`src/rtl/lfsr_seq_ctrl.sv`:
```
// Job controller for a reconfigurable LFSR: loads the seed, runs the LFSR and packs its serial output into words.
// Optional feature: define LFSR_CTRL_CONF_CHECK_EN to reject out-of-range configuration indices via err_o.
module lfsr_seq_ctrl #(
  parameter int             N    = 3,
  parameter int             C    = 2,
  parameter int             W    = 8,
  parameter int             L    = 8,
  parameter logic [N-1:0]   SEED = '1,
  parameter int             CW   = (C > 1) ? $clog2(C) : 1
) (
  input  logic          clk,
  input  logic          arst_n,
  input  logic          req_valid_i,
  output logic          req_ready_o,
  input  logic [CW-1:0] req_conf_i,
  input  logic [L-1:0]  req_words_i,
  output logic          word_valid_o,
  input  logic          word_ready_i,
  output logic [W-1:0]  word_data_o,
  output logic          word_last_o,
  output logic          busy_o,
`ifdef LFSR_CTRL_CONF_CHECK_EN
  output logic          err_o,
`endif
  output logic          lfsr_seq_ld_en_o,
  output logic [N-1:0]  lfsr_seq_o,
  output logic [C-1:0]  lfsr_conf_sel_o,
  output logic          lfsr_run_en_o,
  input  logic          lfsr_outp_i
);

  localparam int BW = (W > 1) ? $clog2(W) : 1;

  typedef enum logic [1:0] {IDLE, LOAD, RUN, HOLD} state_t;

  state_t         state;
  logic [L-1:0]   words_left;
  logic [BW-1:0]  bitcnt;
  logic           conf_ok;

  // Out-of-range indices fall back to configuration 0.
  function automatic logic [C-1:0] onehot(input logic [CW-1:0] idx);
    logic [C-1:0] v;
    v = '0;
    for (int i = 0; i < C; i++) begin
      if (int'(idx) == i) v[i] = 1'b1;
    end
    if (v == '0) v[0] = 1'b1;
    return v;
  endfunction

`ifdef LFSR_CTRL_CONF_CHECK_EN
  assign conf_ok = (int'(req_conf_i) < C);
`else
  assign conf_ok = 1'b1;
`endif

  assign lfsr_seq_o = SEED;

  // NOTE: every output is assigned on the transition into its state, so all of them come
  // straight from flops; non-blocking assignments keep each update in step with the state.
  always_ff @(posedge clk or negedge arst_n) begin
    if (!arst_n) begin
      state            <= IDLE;
      req_ready_o      <= 1'b1;
      busy_o           <= 1'b0;
      word_valid_o     <= 1'b0;
      word_last_o      <= 1'b0;
      word_data_o      <= '0;
      lfsr_seq_ld_en_o <= 1'b0;
      lfsr_run_en_o    <= 1'b0;
      lfsr_conf_sel_o  <= C'(1);
      words_left       <= '0;
      bitcnt           <= '0;
`ifdef LFSR_CTRL_CONF_CHECK_EN
      err_o            <= 1'b0;
`endif
    end else begin
`ifdef LFSR_CTRL_CONF_CHECK_EN
      err_o <= 1'b0;
`endif
      case (state)
        IDLE: begin
          if (req_valid_i && conf_ok) begin
            words_left       <= req_words_i;
            lfsr_conf_sel_o  <= onehot(req_conf_i);
            state            <= LOAD;
            req_ready_o      <= 1'b0;
            busy_o           <= 1'b1;
            lfsr_seq_ld_en_o <= 1'b1;
          end
`ifdef LFSR_CTRL_CONF_CHECK_EN
          else if (req_valid_i) begin
            err_o <= 1'b1;
          end
`endif
        end
        LOAD: begin
          lfsr_seq_ld_en_o <= 1'b0;
          bitcnt           <= '0;
          word_data_o      <= '0;
          if (words_left == '0) begin
            state       <= IDLE;
            req_ready_o <= 1'b1;
            busy_o      <= 1'b0;
          end else begin
            state         <= RUN;
            lfsr_run_en_o <= 1'b1;
          end
        end
        RUN: begin
          word_data_o[bitcnt] <= lfsr_outp_i;
          if (bitcnt == BW'(W - 1)) begin
            // Freeze the LFSR while the word waits so stalls do not skip sequence bits.
            state         <= HOLD;
            lfsr_run_en_o <= 1'b0;
            word_valid_o  <= 1'b1;
            word_last_o   <= (words_left == L'(1));
          end else begin
            bitcnt <= bitcnt + 1'b1;
          end
        end
        HOLD: begin
          if (word_ready_i) begin
            word_valid_o <= 1'b0;
            word_last_o  <= 1'b0;
            words_left   <= words_left - 1'b1;
            bitcnt       <= '0;
            if (words_left == L'(1)) begin
              state       <= IDLE;
              req_ready_o <= 1'b1;
              busy_o      <= 1'b0;
            end else begin
              state         <= RUN;
              lfsr_run_en_o <= 1'b1;
            end
          end
        end
        default: state <= IDLE;
      endcase
    end
  end

endmodule

```
`config.mk`:
```
export PLATFORM = ihp-sg13g2
export DESIGN_NAME = lfsr_seq_ctrl
export DESIGN_NICKNAME = d
export VERILOG_FILES = /design/src/rtl/lfsr_seq_ctrl.sv
export SDC_FILE = /design/constraint.sdc
export NUM_CORES = 1
export LEC_CHECK = 0
export BUFFER_PORTS_ARGS = -buffer_cell sg13g2_buf_2
export CAP_MARGIN = 15
export CORE_ASPECT_RATIO = 1.1
export CORE_MARGIN = 25
export CORE_UTILIZATION = 55
export CTS_CLUSTER_DIAMETER = 120
export DETAILED_ROUTE_END_ITERATION = 8
export GPL_TIMING_DRIVEN = 0
export PLACE_DENSITY = 0.81
export SLEW_MARGIN = 0
export SYNTH_ARGS = -nofsm -noshare
export SYNTH_HDL_FRONTEND = slang
export SYNTH_SLANG_ARGS = --single-unit
```
`constraint.sdc`:
```
create_clock -name clk -period 1.05 [get_ports clk]
set_input_delay 0.0525 -clock clk [delete_from_list [all_inputs] [get_ports clk]]
set_output_delay 0.0525 -clock clk [all_outputs]
set_load 0.02 [all_outputs]
```
==> impl_metrics.env, run 1 <==
export IMPL_status="finished clean"
export IMPL_die_y_um=125.8
export IMPL_clock_fmax_ghz=0.9884
export IMPL_fin_util_pct=76.54
export IMPL_placement_io_buffers=29
export IMPL_timing_final_crit_share_pct=96.36
export IMPL_syn_inst=176
export IMPL_layout_drive_gt1_share_pct=26.95
export IMPL_wirelength_um=6227
export IMPL_synth_most_common_cell="dfrbpq_1"
export IMPL_syn_cell_area_sq_um=2870
export IMPL_synth_cell_types=31
export IMPL_drt_first_pass_iters=5
export IMPL_grt_overflow_total=0
export IMPL_crit_type="reg -> reg"
export IMPL_synth_area_per_cell_sq_um=16.31
export IMPL_synthFlopType="dfrbpq_1"
export IMPL_grt_pass1_wl_um=9540
export IMPL_ys_warn_count=1
export IMPL_ant_nets=0
export IMPL_grt_pass1_vias=1488
export IMPL_cts_tree="built"
export IMPL_rsz0062_at_grt="true"
export IMPL_clock_sinks=29
export IMPL_vias=1544
export IMPL_ctsLongestPathBuffers=2
export IMPL_critPathLaunchType="register"
export IMPL_dp_hpwl_um=4320
export IMPL_finalSetupTns_ns=0
export IMPL_ioPinCount=33
export IMPL_p_per_area_nw_per_um2=1204
export IMPL_cp_max_fo=8
export IMPL_hold_path_depth=3
export IMPL_end_kind="register"
export IMPL_area_delta_synth_final_pct=30.53
export IMPL_drt_iter0_markers=139
export IMPL_die_area_sq_um=14950
export IMPL_rows=19
export IMPL_critPathArrivalTime_ns=1.11
export IMPL_drc_errors=0
export IMPL_hold_violations=0
export IMPL_cts_root_buffer="buf_4"
export IMPL_fin_worst_skew_ns=0.006732
export IMPL_setup_viol=0
export IMPL_synth_top_area_cell="dfrbpq_1"
export IMPL_via_per_inst=6.031
export IMPL_seq_area_frac_synth_pct=49.50
export IMPL_num_tap_cells=0
export IMPL_grt_max_degree=9
export IMPL_final_max_slew_viol_count=0
export IMPL_synth_commonest_cells="dfrbpq_1 (29), o21ai_1 (27), inv_1 (14), nor2_1 (13)"
export IMPL_fin_crit_ns=1.012
export IMPL_r2r_cells=8
export IMPL_worstMarginPinSlew_ns=0.2360
export IMPL_fin_nets=269
export IMPL_drv_cap=0
export IMPL_drv_fanout=0
export IMPL_initial_core_util_pct=58.64
export IMPL_clock_latency_ns=0.22
export IMPL_gr_usage_all_layers_pct=5.839
export IMPL_place_congestion=0.5186
export IMPL_max_vdd_ir_drop_mv=20.83
export IMPL_n_antenna_cell=0
export IMPL_hp_class="in -> reg"
export IMPL_required_ns=1.15
export IMPL_power_leakage_uw=0.1015
export IMPL_die_w_um=118.9
export IMPL_fp_coreArea_sq_um=4895
export IMPL_yosys_register_bits=29
export IMPL_htree_levels=3
export IMPL_antenna_found_initial=0
export IMPL_post_drt_wl_per_cell_um=24.32
export IMPL_synth_top_cell_area_share_pct=49.50
export IMPL_path_clk_slew_ns=0.04
export IMPL_synth_area_top_cells="dfrbpq_1 (49%), o21ai_1 (8.5%), mux2_1 (5.1%)"
export IMPL_cts_made_buffers=9
export IMPL_max_slew_margin_rel_pct=90.59
## registers in the layout, indices dropped and copies added (netlist names), 2 cells and up
name / flops
state: 2
words_left: 8
bitcnt: 3
lfsr_conf_sel_o: 2
word_data_o: 8
## layout make-up
| cell class | count | area (sq um) |
|---|---|---|
| Sequential cell | 29 | 1430 |
| Tie cell | 3 | 21.77 |
| Buffer | 8 | 114.3 |
| Multi-Input combinational cell | 122 | 1259 |
| Clock inverter | 3 | 16.33 |
| Inverter | 14 | 76.20 |
| Clock buffer | 9 | 130.6 |
| Timing Repair Buffer | 68 | 698.5 |
| Fill cell | 208 | 1149 |
## critical path, stage by stage, from the launching register on
cell and delay, ns:
dfrbpq_2 0.21, buf_8 0.08, buf_8 0.08, nand2b_2 0.13, buf_1 0.09, buf_1 0.07
buf_1 0.06, and2_1 0.07, mux2_1 0.10
## report_power, final
part	switching (uW)	internal [uW]
combinational	836	786
clock	266	321
sequential	222	2080
total	1320	3190
## metal layers
metal,vias to the layer above,global-route usage [%],wire [um]
Metal5,-,0,0
Metal4,0,0,305
Metal3,44,8.448,2689
Metal2,713,15.77,3232
Metal1,787,-,-
## cell usage in the layout (no fill, tap or decap), types with 3 or more instances in the layout
cell / n
buf_2: 33
buf_1: 31
o21ai_1: 27
dfrbpq_1: 24
inv_1: 17
nor2_1: 11
a21oi_1: 10
buf_4: 10
buf_8: 9
nand2_1: 9
and2_1: 9
mux2_1: 8
a22oi_1: 6
nand3_1: 6
dfrbpq_2: 5
nand4_1: 4
nand3b_1: 3
nand2b_1: 3
nor3_1: 3
a21o_1: 3
tiehi: 3
## final timing paths
check	slack [ns]	startpoint	to
max	0.04	state[1]$_DFFE_PN0P_	word_data_o[2]$_DFFE_PN0P_
min	0.07	req_words_i[4]	words_left[4]$_DFFE_PN0P_
max reg2reg	0.04	state[1]$_DFFE_PN0P_	word_data_o[2]$_DFFE_PN0P_
min reg2reg	0.29	word_data_o[3]$_DFFE_PN0P_	word_data_o[3]$_DFFE_PN0P_
max in group asynchronous	0.48	arst_n	lfsr_run_en_o$_DFFE_PN0P_
min in group asynchronous	0.22	arst_n	word_data_o[5]$_DFFE_PN0P_
## timing repair
item,in CTS,in global routing
pin swaps,6,10
endpoints found under the setup margin,21,20
hold endpoints to repair,1,0
resized for setup,23,12
setup buffers,15,12
hold buffers,1,0
## cells by family (layout without fill, tap and decap cells)
family	after synthesis	after routing	share of synthesized area (%)
simple gates	66	66	21.62
compound gates	47	47	15.80
flops	29	29	49.50
buf+inv	24	102	7.270
mux	8	8	5.057
other cells	1	3	0.2529
xor+xnor	1	1	0.5057
## metrics by stage
stage | area [sq um] | cells | setup slack [ns] | power [uW] | hold WS, ns
finish | 3747 | 256 | 0.03822 | 4511 | 0.07186
global route | 3747 | 256 | -0.01833 | 4770 | 0.05744
CTS | 3632 | 247 | 0.004975 | 4437 | 0.03999
detailed placement | 3242 | 220 | -0.3589 | 3667 | 0.2252
global placement | 3148 | 207 | 0.007220 | 3558 | 0.2223
floorplan | 2885 | 178 | 0.1454 | 3200 | 0.1481
No activity file was read; power rests on OpenSTA's default activity.
==> run 2: changes to the inputs <==
--- a/config.mk
+++ b/config.mk
@@ -14,6 +14,7 @@
 export DETAILED_ROUTE_END_ITERATION = 8
 export GPL_TIMING_DRIVEN = 0
 export PLACE_DENSITY = 0.81
+export RECOVER_POWER = 50
 export SLEW_MARGIN = 0
 export SYNTH_ARGS = -nofsm -noshare
 export SYNTH_HDL_FRONTEND = slang
==> run 2 against run 1 <==
Compared with the run above:
- design area is 0.19% lower
- critical path depth is the same
- first-iteration DRC count rose by 2.2%
- cell count stayed put
- total power is essentially flat
- sequential share of layout area rose by 0.074 points
- routed wire length is 0.31% higher
- clock skew is essentially flat
- register-to-register slack hardly changed
==> impl_metrics.env, run 2 (synthesis results as in run 1) <==
export IMPL_critPathArrivalTime_ns=1.11
export IMPL_critPathLaunchType="register"
export IMPL_wl_metal3_um=2643
export IMPL_fin_util_pct=76.39
export IMPL_crit_end="word_data_o[2]$_DFFE_PN0P_"
export IMPL_wirelength_um=6246
export IMPL_num_fill_cells=208
export IMPL_wl_metal2_um=3325
export IMPL_die_area_sq_um=14950
export IMPL_reg2reg_to="word_data_o[2]$_DFFE_PN0P_"
export IMPL_fp_coreArea_sq_um=4895
export IMPL_p_per_area_nw_per_um2=1206
export IMPL_hp_class="in -> reg"
export IMPL_grt_max_degree=9
export IMPL_post_drt_wl_per_cell_um=24.40
export IMPL_crit_buf_inv=5
export IMPL_cts_tree="built"
export IMPL_path_cells="buf_8 -> buf_8 -> nand2b_2 -> buf_1 -> buf_1 -> buf_1 -> and2_1 -> mux2_1"
export IMPL_cp_max_fo=8
export IMPL_grt_pass1_wl_um=9540
export IMPL_die_y_um=125.8
export IMPL_initial_core_util_pct=58.64
export IMPL_fin_nets=269
export IMPL_crit_top_cell="buf_1"
export IMPL_gr_usage_all_layers_pct=5.839
export IMPL_via_per_inst=6.078
export IMPL_crit_type="reg -> reg"
export IMPL_max_slew_margin_rel_pct=90.55
export IMPL_cp_top_family="buffers and inverters"
export IMPL_final_common_cell="buf_1"
export IMPL_placement_io_buffers=29
export IMPL_place_congestion=0.5186
export IMPL_grt_overflow_total=0
export IMPL_antenna_found_initial=0
export IMPL_hold_violations=0
export IMPL_dp_hpwl_um=4320
export IMPL_min_from="req_words_i[4]"
export IMPL_cpPeakStageDelay_ns=0.21
export IMPL_drv_fanout=0
export IMPL_setup_viol=0
export IMPL_reg_top3="word_data_o: 8 flops, words_left: 8 flops, bitcnt: 3 flops"
export IMPL_n_antenna_cell=0
export IMPL_status="finished clean"
export IMPL_cp_depth=8
export IMPL_multiInputGateArea_sq_um=1259
export IMPL_p_total_uw=4508
export IMPL_stdcell_area_sq_um=3739
export IMPL_dr_wl_metal4_um=277
export IMPL_htree_levels=3
export IMPL_drv_cap=0
export IMPL_clock_latency_ns=0.22
export IMPL_num_tap_cells=0
export IMPL_power_leakage_uw=0.1016
export IMPL_drc_errors=0
export IMPL_vias=1556
export IMPL_regArea_sq_um=1430
export IMPL_ioPinCount=33
export IMPL_drt_iter0_markers=142
export IMPL_final_max_slew_viol_count=0
export IMPL_top_layer="Metal4"
export IMPL_final_cell_mix="buf_1 (35), buf_2 (29), o21ai_1 (27)"
export IMPL_ctsLongestPathBuffers=2
export IMPL_timing_final_crit_share_pct=96.32
export IMPL_clock_fmax_ghz=0.9888
export IMPL_cts_made_buffers=9
export IMPL_path_clk_slew_ns=0.04
export IMPL_required_ns=1.15
export IMPL_die_w_um=118.9
export IMPL_layout_drive_gt1_share_pct=25.39
export IMPL_r2r_cells=8
export IMPL_worstMarginPinSlew_ns=0.2368
export IMPL_rsz0062_at_grt="true"
export IMPL_ant_nets=0
export IMPL_r2r_slack_ns=0.04
export IMPL_r2r_start="state[1]$_DFFE_PN0P_"
export IMPL_rows=19
export IMPL_clock_sinks=29
export IMPL_area_delta_synth_final_pct=30.28
export IMPL_fin_worst_skew_ns=0.007083
export IMPL_crit_slowest_cell="dfrbpq_2"
export IMPL_cts_root_buffer="buf_4"
export IMPL_crit_start="state[1]$_DFFE_PN0P_"
export IMPL_end_kind="register"
export IMPL_whs_ns=0.06989
export IMPL_max_vdd_ir_drop_mv=21.13
export IMPL_place_area_sq_um=3242
export IMPL_drt_first_pass_iters=4
export IMPL_fin_crit_ns=1.011
export IMPL_grt_pass1_vias=1488
run 2: per-layer routing:
layer	GRT usage [%]	vias up
Metal4	0	0
Metal3	8.448	45
Metal5	0	-
Metal2	15.77	724
Metal1	-	787
run 2: final cells by class:
cell class                      instances  area share, %
Sequential cell                        29          38.23
Multi-Input combinational cell        122          33.67
Timing Repair Buffer                   68          18.49
Clock buffer                            9          3.493
Buffer                                  8          3.057
Inverter                               14          2.038
Tie cell                                3         0.5822
Clock inverter                          3         0.4367
run 2: how the worst min path moves through the flow:
stage                     slack, ns  cells past startpoint                             end
after CTS                      0.04                      3    lfsr_seq_ld_en_o$_DFFE_PN0P_
after floorplan                0.15                      0           bitcnt[0]$_DFFE_PN0P_
after detailed placement       0.23                      3  lfsr_conf_sel_o[0]$_DFFE_PN1P_
final                          0.07                      3       words_left[4]$_DFFE_PN0P_
after global placement         0.22                      3  lfsr_conf_sel_o[0]$_DFFE_PN1P_
after global routing           0.06                      3       words_left[4]$_DFFE_PN0P_
run 2: repair_timing:
| action | CTS | global route |
|---|---|---|
| pin swaps | 6 | 10 |
| hold endpoints to repair | 1 | 0 |
| setup buffers | 15 | 12 |
| gates resized for setup | 23 | 12 |
| setup endpoints to repair | 21 | 20 |
| hold buffers | 1 | 0 |
run 2: metrics by stage:
step	setup TNS [ns]	setup slack, ns	std cells
after floorplan	0	0.1454	178
after detailed placement	-3.301	-0.3589	220
after global routing	-0.03587	-0.01833	256
after global placement	0	0.007220	207
final	0	0.03865	256
after CTS	0	0.004975	247
run 2: worst register-to-register path, stage by stage (launching register included):
cell and delay, ns:
dfrbpq_2 0.21, buf_8 0.08, buf_8 0.08, nand2b_2 0.13, buf_1 0.09, buf_1 0.07, buf_1 0.06, and2_1 0.07
mux2_1 0.10
run 2: power by group:
| group | switching [uW] | internal [uW] | total, uW |
|---|---|---|---|
| logic | 840 | 778 | 1620 |
| clock network | 268 | 321 | 589 |
| registers | 222 | 2080 | 2300 |
==> run 3: changes to the inputs <==
--- a/config.mk
+++ b/config.mk
@@ -9,11 +9,12 @@
 export CAP_MARGIN = 15
 export CORE_ASPECT_RATIO = 1.1
 export CORE_MARGIN = 25
-export CORE_UTILIZATION = 55
+export CORE_UTILIZATION = 57
+export CTS_BUF_LIST = sg13g2_buf_8
 export CTS_CLUSTER_DIAMETER = 120
 export DETAILED_ROUTE_END_ITERATION = 8
 export GPL_TIMING_DRIVEN = 0
-export PLACE_DENSITY = 0.81
+export PLACE_DENSITY = 0.83
 export RECOVER_POWER = 50
 export SLEW_MARGIN = 0
 export SYNTH_ARGS = -nofsm -noshare
==> run 3 against run 2 <==
Compared with the run above:
- the flow now finishes with violations (negative setup slack)
- die area decreased by 2.1%
- cell count is 3.1% lower
- combinational power up 7%
- setup slack worse by 0.046 ns
- critical endpoint is now word_last_o$_DFFE_PN0P_
==> impl_metrics.env, run 3 (synthesis results as in run 1) <==
export IMPL_setup_ws_ns=-0.007510
export IMPL_p_total_uw=4987
export IMPL_p_int_uw=3563
export IMPL_p_switching_uw=1424
export IMPL_regArea_sq_um=1430
export IMPL_cts_made_buffers=9
export IMPL_fin_crit_ns=1.058
export IMPL_num_tap_cells=0
export IMPL_final_max_slew_viol_count=0
export IMPL_rows=19
export IMPL_final_common_cell="buf_1"
export IMPL_die_area_sq_um=14640
export IMPL_critPathLaunchType="register"
export IMPL_hold_violations=0
export IMPL_htree_levels=3
export IMPL_required_ns=1.10
export IMPL_place_area_sq_um=3250
export IMPL_critPathArrivalTime_ns=1.10
export IMPL_grt_max_degree=9
export IMPL_initial_core_util_pct=59.47
export IMPL_vias=1548
export IMPL_grt_pass1_wl_um=9590
export IMPL_clock_fmax_ghz=0.9456
export IMPL_ant_nets=0
export IMPL_path_cells="buf_8 -> buf_4 -> nand4_1 -> buf_2 -> nor2_2 -> buf_1 -> o21ai_1"
export IMPL_cts_tree="built"
export IMPL_postCtsHoldBufs=0
export IMPL_n_antenna_cell=0
export IMPL_placement_io_buffers=29
export IMPL_power_leakage_uw=0.09620
export IMPL_clock_latency_ns=0.16
export IMPL_drv_fanout=0
export IMPL_dp_hpwl_um=4563
export IMPL_antenna_found_initial=0
export IMPL_p_per_area_nw_per_um2=1314
export IMPL_die_w_um=117.7
export IMPL_crit_type="reg -> reg"
export IMPL_multiInputGateArea_sq_um=1276
export IMPL_post_drt_wl_per_cell_um=25.60
export IMPL_setup_viol=2
export IMPL_fin_worst_skew_ns=0.002413
export IMPL_final_cell_mix="buf_1 (32), o21ai_1 (27), dfrbpq_1 (24)"
export IMPL_fp_coreArea_sq_um=4826
export IMPL_wirelength_um=6349
export IMPL_whs_ns=0.06564
export IMPL_ioPinCount=33
export IMPL_end_kind="register"
export IMPL_crit_slowest_cell="dfrbpq_2"
export IMPL_violations="negative setup slack"
export IMPL_cts_root_buffer="buf_8"
export IMPL_cp_max_fo=8
export IMPL_cpPeakStageDelay_ns=0.21
export IMPL_fin_nets=261
export IMPL_grt_overflow_total=0
export IMPL_finalSetupTns_ns=-0.009306
export IMPL_via_per_inst=6.242
export IMPL_stdcell_area_sq_um=3796
export IMPL_drv_cap=0
export IMPL_dp_cells=221
export IMPL_p_clk_share_pct=19.0
export IMPL_sequentialPowerShare_pct=46.2
export IMPL_die_y_um=124.4
export IMPL_max_vdd_ir_drop_mv=10.48
export IMPL_clock_sinks=29
export IMPL_reg_top3="word_data_o: 8 flops, words_left: 8 flops, bitcnt: 3 flops"
export IMPL_area_delta_synth_final_pct=32.24
export IMPL_rsz0062_at_grt="true"
export IMPL_drc_errors=0
export IMPL_stdcell_count=248
export IMPL_status="finished, violations left"
export IMPL_gr_usage_all_layers_pct=5.950
export IMPL_hp_class="in -> reg"
export IMPL_comb_power_share_pct=34.8
export IMPL_ctsLongestPathBuffers=2
export IMPL_place_congestion=0.4952
export IMPL_grt_pass1_vias=1449
export IMPL_max_slew_margin_rel_pct=90.41
export IMPL_path_clk_slew_ns=0.03
export IMPL_timing_final_crit_share_pct=100.7
export IMPL_drt_first_pass_iters=4
export IMPL_drt_iter0_markers=206
export IMPL_layout_drive_gt1_share_pct=25.81
export IMPL_worstMarginPinSlew_ns=0.2405
export IMPL_num_fill_cells=205
export IMPL_switching_share_pct=28.55
## run 3: per-stage QoR
stage | worst slack [ns] | util [%]
floorplan | 0.1454 | -
global placement | -0.01342 | 65.23
detailed placement | -0.3454 | 67.33
CTS | 0.009258 | 75.19
global route | -0.06229 | 78.65
finish | -0.007510 | 78.65
## run 3: layout make-up
type                       instances  area share, %
multi-input combinational        122          33.60
clock buffer                       9          5.593
sequential                        29          37.67
buffer                             9          3.633
timing repair buffer              59          16.49
inverter                          14          2.008
tie                                3         0.5736
clock inverter                     3         0.4302
## run 3: path summary, 6_finish.rpt
kind                                       startpoint                        endpoint  slack (ns)  depth (start not counted)
setup / recovery                 state[1]$_DFFE_PN0P_         word_last_o$_DFFE_PN0P_      -0.008                          7
setup reg to reg                 state[1]$_DFFE_PN0P_         word_last_o$_DFFE_PN0P_      -0.008                          7
hold / removal                             req_conf_i  lfsr_conf_sel_o[0]$_DFFE_PN1P_        0.07                          3
min in group asynchronous                      arst_n         word_last_o$_DFFE_PN0P_        0.18                          2
hold reg to reg            word_data_o[7]$_DFFE_PN0P_      word_data_o[7]$_DFFE_PN0P_        0.29                          2
max in group asynchronous                      arst_n      word_data_o[1]$_DFFE_PN0P_        0.33                          4
## run 3: worst max-delay path, delay by kind of cell, from the launching register on
kind | cells | cell delay [ns]
DFF | 1 | 0.21
and+or+nand+nor | 2 | 0.25
buffers and inverters | 4 | 0.43
AOI/OAI and AO/OA | 1 | 0.06
## run 3: timing repair
action                     in CTS  in global routing
pin swaps                       3                 13
hold endpoints to repair        0                  0
setup endpoints to repair      22                 21
setup buffers                   9                  7
resized for setup              18                 24
## run 3: routing by layer
| metal | wire length (um) | global-route usage (%) | vias up |
|---|---|---|---|
| Metal5 | 0 | 0 | - |
| Metal4 | 350 | 0.06353 | 0 |
| Metal3 | 2326 | 7.470 | 70 |
| Metal2 | 3672 | 17.50 | 708 |
| Metal1 | - | - | 770 |
## run 3: power groups by stage
stage / combinational, uW / sequential (uW) / clock (uW)
after detailed placement: 1390 / 2300 / 0
after global placement: 1260 / 2290 / 0
after global routing: 1890 / 2340 / 1020
after floorplan: 829 / 2370 / 0
final: 1730 / 2300 / 950
after CTS: 1550 / 2290 / 963
